<file path="src/rtl/mem_stage_bridge_pkg.sv">
// Shared constants and types for the M-stage memory bridge: op codes, exception
// codes, address window layout and the device FSM state type.
package mem_stage_bridge_pkg;

  localparam logic [3:0] MEM_OP_LW   = 4'd0;
  localparam logic [3:0] MEM_OP_SB   = 4'd1;
  localparam logic [3:0] MEM_OP_SH   = 4'd2;
  localparam logic [3:0] MEM_OP_SW   = 4'd3;
  localparam logic [3:0] MEM_OP_LB   = 4'd4;
  localparam logic [3:0] MEM_OP_LBU  = 4'd5;
  localparam logic [3:0] MEM_OP_LH   = 4'd6;
  localparam logic [3:0] MEM_OP_LHU  = 4'd7;
  localparam logic [3:0] MEM_OP_MFC0 = 4'd8;
  localparam logic [3:0] MEM_OP_MTC0 = 4'd9;
  localparam logic [3:0] MEM_OP_NONE = 4'd10;
  localparam logic [3:0] MEM_OP_ERET = 4'd11;

  localparam logic [4:0] EXC_ADEL = 5'd4;
  localparam logic [4:0] EXC_ADES = 5'd5;

  localparam logic [31:0] DM_BYTES_DEF    = 32'h0000_3000;
  localparam logic [31:0] TIMER_BASE_DEF  = 32'h0000_7F00;
  localparam logic [31:0] TIMER_BYTES     = 32'd12;
  localparam logic [31:0] TIMER_COUNT_OFF = 32'd8;
  localparam logic [31:0] UART_BASE_DEF   = 32'h0000_7F30;
  localparam logic [31:0] UART_BYTES      = 32'd16;

  typedef enum logic [1:0] {
    ST_IDLE = 2'd0,
    ST_WAIT = 2'd1,
    ST_DONE = 2'd2
  } dev_state_e;

endpackage

</file>
<file path="src/rtl/mem_stage_bridge_load_ext.sv">
// Load result formatter: picks the byte/half addressed by the captured offset
// and sign- or zero-extends it; word loads pass through.
module mem_stage_bridge_load_ext
  import mem_stage_bridge_pkg::*;
(
  input  logic [3:0]  op,
  input  logic [1:0]  off,
  input  logic [31:0] word,
  output logic [31:0] data
);

  logic [7:0]  byte_sel;
  logic [15:0] half_sel;

  always_comb begin
    byte_sel = word[8*off +: 8];
    half_sel = off[1] ? word[31:16] : word[15:0];
    case (op)
      MEM_OP_LB:  data = {{24{byte_sel[7]}}, byte_sel};
      MEM_OP_LBU: data = {24'd0, byte_sel};
      MEM_OP_LH:  data = {{16{half_sel[15]}}, half_sel};
      MEM_OP_LHU: data = {16'd0, half_sel};
      default:    data = word;
    endcase
  end

endmodule

</file>
<file path="src/rtl/mem_stage_bridge.sv">
// M-stage memory responder: address checks, byte-enabled DM stores, 1-cycle DM
// loads, and a req/ack device transaction that stalls the pipeline while in flight.
module mem_stage_bridge
  import mem_stage_bridge_pkg::*;
#(
  parameter logic [31:0] DM_BYTES   = DM_BYTES_DEF,
  parameter logic [31:0] TIMER_BASE = TIMER_BASE_DEF,
  parameter logic [31:0] UART_BASE  = UART_BASE_DEF
) (
  input  logic        clk,
  input  logic        reset,
  input  logic [3:0]  mem_op,
  input  logic        flush,
  input  logic [31:0] addr,
  input  logic [31:0] wdata,
  output logic [31:0] dm_addr,
  output logic [3:0]  dm_be,
  output logic [31:0] dm_wdata,
  input  logic [31:0] dm_rdata,
  output logic        dev_req,
  output logic        dev_we,
  output logic [31:0] dev_addr,
  output logic [31:0] dev_wdata,
  input  logic        dev_ack,
  input  logic [31:0] dev_rdata,
  output logic        stall,
  output logic [31:0] rdata,
  output logic        rdata_valid,
  output logic        exc_valid,
  output logic [4:0]  exc_code
);

  localparam logic [31:0] TIMER_COUNT = TIMER_BASE + TIMER_COUNT_OFF;

  dev_state_e  state_q, state_d;
  logic        dev_req_q, dev_req_d;
  logic        dev_we_q, dev_we_d;
  logic [31:0] dev_addr_q, dev_addr_d;
  logic [31:0] dev_wdata_q, dev_wdata_d;
  logic [31:0] dev_rdata_q, dev_rdata_d;
  logic        dev_load_q, dev_load_d;
  logic        ld_pend_q, ld_pend_d;
  logic [3:0]  ld_op_q, ld_op_d;
  logic [1:0]  ld_off_q, ld_off_d;

  logic is_load, is_store, is_word, is_half, req;
  logic misalign, in_dm, in_tmr, in_uart, in_dev, dev_bad, exc, dm_go, dev_go;
  logic [3:0]  be_c;
  logic [31:0] st_data_c, ld_word;

  // Request qualification and address decode; exceptions gate every side effect.
  always_comb begin
    is_load  = mem_op inside {MEM_OP_LW, MEM_OP_LB, MEM_OP_LBU, MEM_OP_LH, MEM_OP_LHU};
    is_store = mem_op inside {MEM_OP_SB, MEM_OP_SH, MEM_OP_SW};
    is_word  = (mem_op == MEM_OP_LW) || (mem_op == MEM_OP_SW);
    is_half  = mem_op inside {MEM_OP_LH, MEM_OP_LHU, MEM_OP_SH};
    req      = (is_load || is_store) && !flush && (state_q == ST_IDLE);
    misalign = (is_word && (addr[1:0] != 2'b00)) || (is_half && addr[0]);
    in_dm    = addr < DM_BYTES;
    in_tmr   = (addr >= TIMER_BASE) && (addr < TIMER_BASE + TIMER_BYTES);
    in_uart  = (addr >= UART_BASE) && (addr < UART_BASE + UART_BYTES);
    in_dev   = in_tmr || in_uart;
    dev_bad  = (in_dev && !is_word) || (is_store && in_tmr && (addr[31:2] == TIMER_COUNT[31:2]));
    exc      = req && (misalign || !(in_dm || in_dev) || dev_bad);
    dm_go    = req && !exc && in_dm;
    dev_go   = req && !exc && in_dev;
  end

  always_comb begin
    be_c      = 4'b0000;
    st_data_c = wdata;
    case (mem_op)
      MEM_OP_SB: begin
        be_c      = 4'b0001 << addr[1:0];
        st_data_c = {4{wdata[7:0]}};
      end
      MEM_OP_SH: begin
        be_c      = 4'b0011 << {addr[1], 1'b0};
        st_data_c = {2{wdata[15:0]}};
      end
      MEM_OP_SW: be_c = 4'hF;
      default: ;
    endcase
  end

  always_ff @(posedge clk) begin
    if (reset) state_q <= ST_IDLE;
    else       state_q <= state_d;
  end

  always_comb begin
    state_d = state_q;
    case (state_q)
      ST_IDLE: if (dev_go) state_d = ST_WAIT;
      ST_WAIT: if (dev_ack) state_d = ST_DONE;
      ST_DONE: state_d = ST_IDLE;
      default: state_d = ST_IDLE;
    endcase
  end

  // Datapath next-state: device request registers and load capture.
  always_comb begin
    dev_req_d   = dev_req_q;
    dev_we_d    = dev_we_q;
    dev_addr_d  = dev_addr_q;
    dev_wdata_d = dev_wdata_q;
    dev_rdata_d = dev_rdata_q;
    dev_load_d  = dev_load_q;
    ld_pend_d   = dm_go && is_load;
    ld_op_d     = ld_op_q;
    ld_off_d    = ld_off_q;
    if ((dm_go || dev_go) && is_load) begin
      ld_op_d  = mem_op;
      ld_off_d = addr[1:0];
    end
    if (dev_go) begin
      dev_req_d   = 1'b1;
      dev_we_d    = is_store;
      dev_addr_d  = {addr[31:2], 2'b00};
      dev_wdata_d = wdata;
      dev_load_d  = is_load;
    end
    if ((state_q == ST_WAIT) && dev_ack) begin
      dev_req_d   = 1'b0;
      dev_rdata_d = dev_rdata;
    end
  end

  always_ff @(posedge clk) begin
    if (reset) begin
      dev_req_q   <= 1'b0;
      dev_we_q    <= 1'b0;
      dev_addr_q  <= '0;
      dev_wdata_q <= '0;
      dev_rdata_q <= '0;
      dev_load_q  <= 1'b0;
      ld_pend_q   <= 1'b0;
      ld_op_q     <= MEM_OP_LW;
      ld_off_q    <= 2'b00;
    end else begin
      dev_req_q   <= dev_req_d;
      dev_we_q    <= dev_we_d;
      dev_addr_q  <= dev_addr_d;
      dev_wdata_q <= dev_wdata_d;
      dev_rdata_q <= dev_rdata_d;
      dev_load_q  <= dev_load_d;
      ld_pend_q   <= ld_pend_d;
      ld_op_q     <= ld_op_d;
      ld_off_q    <= ld_off_d;
    end
  end

  always_comb begin
    dm_addr     = {addr[31:2], 2'b00};
    dm_be       = (dm_go && is_store) ? be_c : 4'b0000;
    dm_wdata    = st_data_c;
    dev_req     = dev_req_q;
    dev_we      = dev_we_q;
    dev_addr    = dev_addr_q;
    dev_wdata   = dev_wdata_q;
    stall       = ((state_q == ST_IDLE) && dev_go) || (state_q == ST_WAIT);
    rdata_valid = ld_pend_q || ((state_q == ST_DONE) && dev_load_q);
    exc_valid   = exc;
    exc_code    = exc ? (is_store ? EXC_ADES : EXC_ADEL) : 5'd0;
    // Device loads are word-only, so the captured op/offset pass dev data through.
    ld_word     = (state_q == ST_DONE) ? dev_rdata_q : dm_rdata;
  end

  mem_stage_bridge_load_ext u_load_ext (
    .op   (ld_op_q),
    .off  (ld_off_q),
    .word (ld_word),
    .data (rdata)
  );

endmodule

</file>
<file path="config.mk">
export PLATFORM = asap7
export DESIGN_NAME = mem_stage_bridge
export DESIGN_NICKNAME = d
export VERILOG_FILES = /design/src/rtl/mem_stage_bridge_pkg.sv /design/src/rtl/mem_stage_bridge_load_ext.sv /design/src/rtl/mem_stage_bridge.sv
export SDC_FILE = /design/constraint.sdc
export NUM_CORES = 1
export LEC_CHECK = 0
export ABC_AREA = 1
export BUFFER_PORTS_ARGS = -buffer_cell BUFx2_ASAP7_75t_R
export CORE_ASPECT_RATIO = 2
export CORE_UTILIZATION = 46
export CORNER = WC
export CTS_CLUSTER_SIZE = 28
export DETAILED_ROUTE_END_ITERATION = 8
export PLACE_DENSITY = 0.77
export SETUP_SLACK_MARGIN = 50.0
export SLEW_MARGIN = 10
export SYNTH_ARGS = -nofsm -noshare
export SYNTH_HDL_FRONTEND = slang
export SYNTH_SLANG_ARGS = --single-unit
</file>
<file path="constraint.sdc">
# times in ps, capacitances in fF
create_clock -name clk -period 860 [get_ports clk]
set_input_delay 258 -clock clk [delete_from_list [all_inputs] [get_ports clk]]
set_output_delay 258 -clock clk [all_outputs]
set_load 2 [all_outputs]
</file>
==> flow_summary.ini, run 1 <==
[hold_path]
hp-class = flip-flop to flip-flop
hold_path_depth = 2

[drt]
via_count = 8346
m4WireLength_um = 374
wl_m3_mm = 1.30
route.detailed.drc = 0
wl_mm = 2.68
drt_first_pass_iters = 4
via_per_inst = 6.48
wire_per_inst_um = 2.08
wl_m2_um = 848
drtAntennaViolNets = 0
first_iter_violations = 185

[cells_and_area]
drive_gt1_share_pct = 41.7
nets = 1267
area_growth_pct = 33.2
diodes = 0
nFillCells = 1132

[pwr]
p_per_area_nw_per_um2 = 1790
p_total_uw = 233
peakVddDrop_v = 0.00126
leakage_uw = 1.65

[cts]
cts_tree = done
clk_pin_slew_ps = 47
cts.root.buffer_cell = BUFx4
cts-htree-levels = 3
cts_inserted_buffers = 9
postCtsHoldBufs = 0
insertion_delay_ps = 102
cts.sinks = 106
clock_path_buffers = 2

[sta]
rsz0062_at_grt = yes
report.final.slew_viol_count = 0
timing.final.crit_period_ps = 838
fmax_mhz = 1190
hold_violations = 0
fin_ws_ps = 22.5
finalCritPeriodShare_pct = 97.4
finClkSkew_ps = 7.58
relSlewSlack_pct = 19.7
tightestPinTransition_ps = 257
setup_viol = 0

[synth]
synth-simple-area-share_pct = 21.7
synth_fa_ha_area_share_pct = 0
synth.top_cell.area_share_pct = 31.6
synth_compound_area_share_pct = 31.6
syn_inst = 839
synth_area_um2 = 97.9
synth_area_per_cell_um2 = 0.117
synth_comb_area_leader = compound AO/OA/AOI/OAI gates
yosys.cell_count.top_type = INVx1
ys_seq_area_share_pct = 31.6
synth_cell_types = 31
synth_top_flop_cell = DFFHQNx1
synth_commonest_cells = INVx1, DFFHQNx1, BUFx2, OAI21x1, NOR2x1
synth_area_leaders = DFFHQNx1, OAI21x1, NAND3x1
synthArstFlopShare_pct = 0
synth_warnings = 1
yosys.area.top_type = DFFHQNx1
synth_seq_cells = 106
synth-xor-area-share_pct = 0.164

[die]
core_um2 = 211
die_w_um = 12.3
io_pins = 310
fp.dieH_um = 22.6
start_util_pct = 46.5
std_cell_rows = 76
die_area_um2 = 279

[run]
cap_violations = 0

[global_routing]
grt_max_degree = 44
grt_pass1_vias = 8344
overflow = 0
grt_pass1_wl_mm = 4.11
grt_usage_pct = 11.5

[place]
dp_hpwl_mm = 2.08
gp_congestion = 0.586
dp_slack_ps = -11.7
portBuffers = 302

[worst_setup_path]
cp-start-kind = input pin
critical_path_class = input pin to output pin
required_ps = 602
worst_ep_arrival_time_ps = 580
crit_fanout = 7
ff2ff_path_depth = 10
end_kind = output pin

[status]
status = finished, final reports clean
-- cell type report --
cell class	count	area (um2)	area share (%)
Sequential cell	106	30.9	23.7
Multi-Input combinational cell	480	53.8	41.3
Clock inverter	4	0.569	0.436
Tie cell	7	0.306	0.235
Tap cell	152	4.43	3.40
Timing Repair Buffer	374	31.9	24.4
Clock buffer	12	1.55	1.18
Inverter	153	6.95	5.33
-- logic make-up (layout without fill, tap and decap cells) --
family,Yosys count,count (layout)
simple gates,200,200
buf+inv,252,543
other cells,1,7
flops,106,106
compound gates,279,279
xor+xnor,1,1
-- worst max-delay path: stages --
cell	delay, ps
BUFx6f	20
AND2x4	27
AO21x1	39
NAND2x1	23
AO21x1	38
OAI21x1	25
OAI21x1	40
BUFx6f	48
OAI21x1	21
BUFx3	36
-- per-stage QoR --
step           TNS [ps]  cell area, um2  std cells  hold WS [ps]  utilization [%]
2_1_floorplan         0            98.6        845          82.9                -
3_5_place_dp      -54.6             121       1244          89.2             57.3
4_1_cts               0             128       1273          89.6             60.6
6_report              0             130       1288          89.0             62.0
3_3_place_gp      -6.96             121       1244          88.4             57.3
5_1_grt           -15.3             130       1288          92.3             62.0
-- what timing repair did --
item | in CTS | in global routing
endpoints found under the setup margin | 52 | 53
resized for setup | 130 | 37
setup buffers | 12 | 12
hold endpoints to repair | 0 | 0
pin swaps | 38 | 28
gates cloned | 1 | 3
-- layer usage --
metal / up-vias / global-route usage, % / share of wire (%)
M5: 0 / 4.26 / 5.6
M6: 0 / 0 / 0
M3: 596 / 23.5 / 49
M2: 4324 / 22.1 / 32
M7: - / 0 / 0
M1: 3270 / - / -
M4: 156 / 6.57 / 14
-- cells in the final DEF, fill, tap and decap left out, types with 2 or more instances in the layout --
cell      netlist  routed
INVx1         150     144
BUFx2          77     302
NAND2x2         0       5
AO22x1         39      39
AO21x1         62      61
TIELOx1         1       7
INVx3           1       5
NOR2x2          1      15
DFFHQNx1      106     106
NAND2x1        41      36
OA211x2         7       7
OAI21x1        75      75
AND3x1         30      25
AND2x4          0       5
BUFx3          18      29
BUFx6f          2      23
NOR2x1         65      51
AOI21x1        59      59
AO32x1          9       9
AND3x2          0       5
BUFx12f         1      11
BUFx4           0       9
OA21x2         26      26
OR3x1           4       3
BUFx5           0       2
AND2x2         11       6
AO21x2          1       2
INVx2           2       5
NAND3x1        44      44
BUFx4f          1       9
-- state kept, by name, indices dropped and copies added (netlist names), 2 cells and up --
| name | count |
|---|---|
| dev_wdata | 32 |
| dev_rdata_q | 32 |
| state_q | 2 |
| ld_off_q | 2 |
| dev_addr | 30 |
| ld_op_q | 4 |
-- final timing paths --
check / to / slack, ps / start
hold / removal: dev_addr[16] / 89 / dev_addr[16]
setup / recovery: rdata[24] / 22 / dm_rdata[23]
hold reg to reg: dev_addr[16] / 89 / dev_addr[16]
setup reg to reg: dev_wdata[9] / 273 / state_q[1]
-- power breakdown --
part	internal (uW)	total, uW	switching (uW)	leakage (uW)
logic	25.1	50.7	24.2	1.35
registers	114	114	0.00000134	0.265
clock network	28.6	68.3	39.7	0.0334
No activity file was read; power rests on OpenSTA's default activity.
==> run 2: changes to the inputs <==
Settings changed: ABC_AREA 1 to unset, CORE_UTILIZATION 46 to 45.
==> run 2 against run 1 <==
Compared with the run above:
- the flow now finishes with violations (negative setup slack)
- flip-flop and latch count did not move
- largest power group unchanged
- utilization fell by 3.6 points
- final area fell by 9.8%
- combinational power fell by 12%
- clock power rose by 12%
- critical path type unchanged
- highest routed layer unchanged
- die area fell by 3.1%
- non-clock buffer count fell by 17
==> flow_summary.ini, run 2 <==
[global_routing]
grt_pass1_vias = 7611
overflow = 0
grt_max_degree = 48
grt_usage_pct = 12.2
grt_pass1_wl_mm = 4.18

[cts]
clock_path_buffers = 2
insertion_delay_ps = 102
cts_inserted_buffers = 9
cts.root.buffer_cell = BUFx4
clk_pin_slew_ps = 54
cts_tree = done
cts.sinks = 106
cts-htree-levels = 3

[worst_setup_path]
ff2ff_path_depth = 6
cp-endpoint = stall
required_ps = 602
crit_fanout = 2
cp-start-kind = input pin
critPathLaunch = addr[16]
timing.rr.start = state_q[0]
worst_ep_arrival_time_ps = 603
critical_path_class = input pin to output pin
end_kind = output pin
rr_endpoint = dev_rdata_q[16]
reg2reg_setup_slack_ps = 345

[pwr]
p_int_uw = 166
seq_power_share_pct = 48.6
leakage_uw = 1.57
peakVddDrop_v = 0.00117
p_clk_share_pct = 32.4
pwr-share-comb_pct = 19.0
switching_share_pct = 28.7
p_switching_uw = 67.4
p_per_area_nw_per_um2 = 2000

[drt]
via_count = 8192
drtAntennaViolNets = 0
wire_per_inst_um = 2.40
first_iter_violations = 168
wl_m2_um = 835
route.detailed.drc = 0
m4WireLength_um = 284
wl_mm = 2.84
drt_first_pass_iters = 4
via_per_inst = 6.94
wl_m3_mm = 1.50

[synth]
syn_inst = 790
synth_cell_types = 32
synth_area_um2 = 92.4
synth_warnings = 1
synth_area_leaders = DFFHQNx1, BUFx2, OA211x2
yosys.cell_count.top_type = INVx1
synth.top_cell.area_share_pct = 33.4
ys_seq_area_share_pct = 33.4
synth_seq_cells = 106
synth_commonest_cells = INVx1, DFFHQNx1, BUFx2, AO21x1, OA211x2
synthArstFlopShare_pct = 0
yosys.area.top_type = DFFHQNx1
synth_top_flop_cell = DFFHQNx1
synth_area_per_cell_um2 = 0.117

[die]
core_um2 = 202
io_pins = 310
std_cell_rows = 74
die_area_um2 = 270
start_util_pct = 45.8
die_w_um = 12.1
fp.dieH_um = 22.3

[sta]
hold_ws_ps = 80.7
finClkSkew_ps = 8.64
report.final.slew_viol_count = 0
tightestPinTransition_ps = 238
hold_violations = 0
fin_ws_ps = -1.06
finalCritPeriodShare_pct = 100
rsz0062_at_grt = yes
relSlewSlack_pct = 25.6
timing.final.crit_period_ps = 861
setup_viol = 3
fmax_mhz = 1160

[place]
dp_hpwl_mm = 2.25
dp_slack_ps = -22.9
portBuffers = 302
gp_congestion = 0.583

[cells_and_area]
final_common_cell = BUFx2
final_util_pct = 58.3
mostFrequentLayoutCells = BUFx2, INVx1, DFFHQNx1
area_growth_pct = 27.3
drive_gt1_share_pct = 50.7
nets = 1163
diodes = 0

[status]
status = finished with violations
violations = negative setup slack

[run]
cap_violations = 0

[hold_path]
hp-class = flip-flop to flip-flop
hold_path_depth = 1
==> run 2: changes by cell type in the layout (fill, tap and decap cells not counted), sizes merged, moves of 15 or more <==
cell,previous run,this run
BUF,386,367
NAND3,45,0
OR3,4,26
AOI21,59,11
NAND2,41,15
OA211,7,50
OAI21,75,4
OR4,1,44
AND2,11,26
INV,156,119
NOR2,66,26
==> run 2: critical path: stages <==
cell and delay, ps:
BUFx6f 20, OR4x1 63, OR4x1 62, BUFx3 35
OR3x1 53, OAI21x1 20, BUFx3 33, AO21x1 28
BUFx3 30
==> run 2: how the worst min path moves through the flow <==
stage | from | slack, ps | endpoint
floorplan | dev_addr[21] | 77 | dev_addr[21]
global placement | dev_addr[22] | 81 | dev_addr[22]
detailed placement | dev_addr[25] | 80 | dev_addr[25]
CTS | dev_addr[30] | 80 | dev_addr[30]
global route | dev_addr[28] | 83 | dev_addr[28]
finish | dev_addr[30] | 81 | dev_addr[30]
==> run 2: area by class of cell <==
| class | count | area [um2] |
|---|---|---|
| Inverter | 118 | 5.25 |
| Tap cell | 148 | 4.32 |
| Fill cell | 1069 | 84.1 |
| Sequential cell | 106 | 30.9 |
| Clock inverter | 6 | 1.78 |
| Multi-Input combinational cell | 428 | 45.2 |
| Timing Repair Buffer | 357 | 28.5 |
| Tie cell | 7 | 0.306 |
| Clock buffer | 10 | 1.36 |
==> run 2: cell families (layout without fill, tap and decap cells) <==
group	Yosys count	in the layout	share of synthesized area (%)
buffers and inverters	256	491	18.1
XOR/XNOR	1	1	0.189
AO/OA/AOI/OAI	225	226	27.8
flip-flops	106	106	33.4
other	1	7	0.0473
AND/OR/NAND/NOR	201	201	20.4
==> run 2: stage by stage <==
step / power (uW) / setup TNS, ps / cells / area, um2
after floorplan: 144 / -96.1 / 796 / 92.8
after global routing: 241 / -26.6 / 1180 / 118
after global placement: 162 / -43.3 / 1148 / 111
after detailed placement: 162 / -64.6 / 1148 / 111
final: 235 / -2.15 / 1180 / 118
after CTS: 236 / -5.61 / 1169 / 116
==> run 2: metal layers <==
layer | share of wire [%] | GRT usage [%]
M6 | 0 | 0
M3 | 53 | 27.4
M2 | 29 | 21.4
M7 | 0 | 0
M4 | 10 | 4.29
M5 | 7.7 | 6.14
==> run 2: power groups by stage <==
stage,Clock (uW),Combinational [uW],Sequential (uW)
final,76.2,44.6,114
after floorplan,0,24.4,119
after detailed placement,0,42.3,119
after CTS,77.0,44.4,114
after global routing,80.2,46.2,114
after global placement,0,42.3,119
==> run 2: repair_timing <==
| action | 4_1_cts | 5_1_grt |
|---|---|---|
| resized for setup | 74 | 17 |
| hold buffers | 0 | 0 |
| pin swaps | 14 | 9 |
| endpoints found under the setup margin | 56 | 54 |
| cloned | 1 | 1 |
| endpoints found under the hold margin | 0 | 0 |
| setup buffers | 4 | 10 |
==> run 3: changes to the inputs <==
Settings changed: CORE_UTILIZATION 45 to 46, CTS_BUF_LIST set to BUFx4_ASAP7_75t_R, PLACE_DENSITY 0.77 to 0.78.
==> run 3 against run 2 <==
Compared with the run above:
- the flow still finishes with violations (negative setup slack)
- power decreased by 2.1%
- clock skew increased by 1.8 ps
- final cell count decreased by 0.34%
- final area decreased by 0.47%
- setup slack got worse by 9.2 ps
- utilization increased by 1.2 points
- global-route usage increased by 0.27 points
- register-to-register slack improved by 32 ps
- highest routed layer unchanged
- die area decreased by 1.9%
- worst hold slack got worse by 0.53 ps
==> flow_summary.ini, run 3 (same netlist as run 2, synthesis figures left out) <==
[die]
die_area_um2 = 265
fp.dieH_um = 22.0
die_w_um = 12.0
io_pins = 310
core_um2 = 197
start_util_pct = 46.9
std_cell_rows = 73

[worst_setup_path]
worst_ep_arrival_time_ps = 612
critical_path_class = input pin to output pin
required_ps = 602
cp-start-kind = input pin
crit_fanout = 3
end_kind = output pin

[cts]
cts.root.buffer_cell = BUFx4
cts_tree = done
clock_path_buffers = 2
postCtsHoldBufs = 0
insertion_delay_ps = 105
cts_inserted_buffers = 9
cts.sinks = 106
clk_pin_slew_ps = 54
cts-htree-levels = 3

[place]
placed_cell_area_um2 = 111
gp_congestion = 0.608
dp_slack_ps = -16.1
dp_hpwl_mm = 2.25
portBuffers = 302

[sta]
rsz0062_at_grt = yes
setup_viol = 4
timing.final.crit_period_ps = 870
report.final.slew_viol_count = 0
finalCritPeriodShare_pct = 101
setup_tns_ps = -24.2
finClkSkew_ps = 10.4
relSlewSlack_pct = 25.9
hold_violations = 0
fin_ws_ps = -10.3
fmax_mhz = 1150
tightestPinTransition_ps = 237

[drt]
via_per_inst = 6.88
m4WireLength_um = 292
drtAntennaViolNets = 0
drt_first_pass_iters = 4
wl_mm = 2.85
wl_m3_mm = 1.46
wl_m2_um = 833
first_iter_violations = 151
route.detailed.drc = 0
wire_per_inst_um = 2.42
via_count = 8092

[status]
status = finished with violations
violations = negative setup slack

[cells_and_area]
mostFrequentLayoutCells = BUFx2, INVx1, DFFHQNx1
final_common_cell = BUFx2
fin_area_um2 = 117
area_growth_pct = 26.7
nets = 1161
drive_gt1_share_pct = 50.6
diodes = 0
final_util_pct = 59.5

[run]
cap_violations = 0

[pwr]
leakage_uw = 1.55
p_per_area_nw_per_um2 = 1960
peakVddDrop_v = 0.00120

[global_routing]
grt_max_degree = 48
overflow = 0
grt_pass1_vias = 7894
grt_pass1_wl_mm = 4.17
grt_usage_pct = 12.5

[hold_path]
hp-class = flip-flop to flip-flop
-- run 3: layout make-up --
cell class | count | area, um2
fillers | 1053 | 79.8
flip-flops and latches | 106 | 30.9
repair buffers | 355 | 28.2
tie cells | 7 | 0.306
well taps | 146 | 4.26
clock buffers | 9 | 0.919
inverters | 118 | 5.28
clock inverters | 7 | 1.98
multi-input cells | 428 | 45.2
-- run 3: what timing repair did --
action                                  4_1_cts  5_1_grt
pin swaps                                    16       21
cloned                                        1        1
setup buffers                                 3       10
gates resized for setup                      72       19
endpoints found under the setup margin       55       45
-- run 3: power by group --
part | total (uW) | switching (uW) | leakage (uW) | internal (uW)
combinational | 44.6 | 21.0 | 1.25 | 22.4
clock | 71.2 | 49.1 | 0.0342 | 22.1
sequential | 114 | 0.00000510 | 0.265 | 114
-- run 3: layer usage --
metal	global-route usage (%)	share of wire [%]	vias to the layer above
M4	4.83	10	222
M7	0	0	-
M1	-	-	3126
M3	27.3	51	649
M5	7.07	9.3	0
M6	0	0	0
M2	21.7	29	4095
-- run 3: stage by stage --
step	power (uW)	hold slack, ps	cells
floorplan	144	77.1	796
global placement	162	80.4	1145
detailed placement	162	80.6	1145
CTS	230	80.6	1165
global route	235	82.4	1176
finish	230	80.1	1176
-- run 3: path summary, 6_finish.rpt --
path / cells past startpoint / from / endpoint / slack [ps]
min: 1 / dev_addr[22] / dev_addr[22] / 80
max reg2reg: 6 / state_q[0] / dev_addr[4] / 377
max: 9 / addr[24] / exc_code[2] / -10
min reg2reg: 1 / dev_addr[22] / dev_addr[22] / 80
-- run 3: critical path: stages --
cell and delay, ps:
BUFx12f 20, OR4x1 60, OR5x1 69, BUFx3 38, OR3x1 52, OAI21x1 24, NAND2x1 22, AND2x2 40
BUFx6f 29
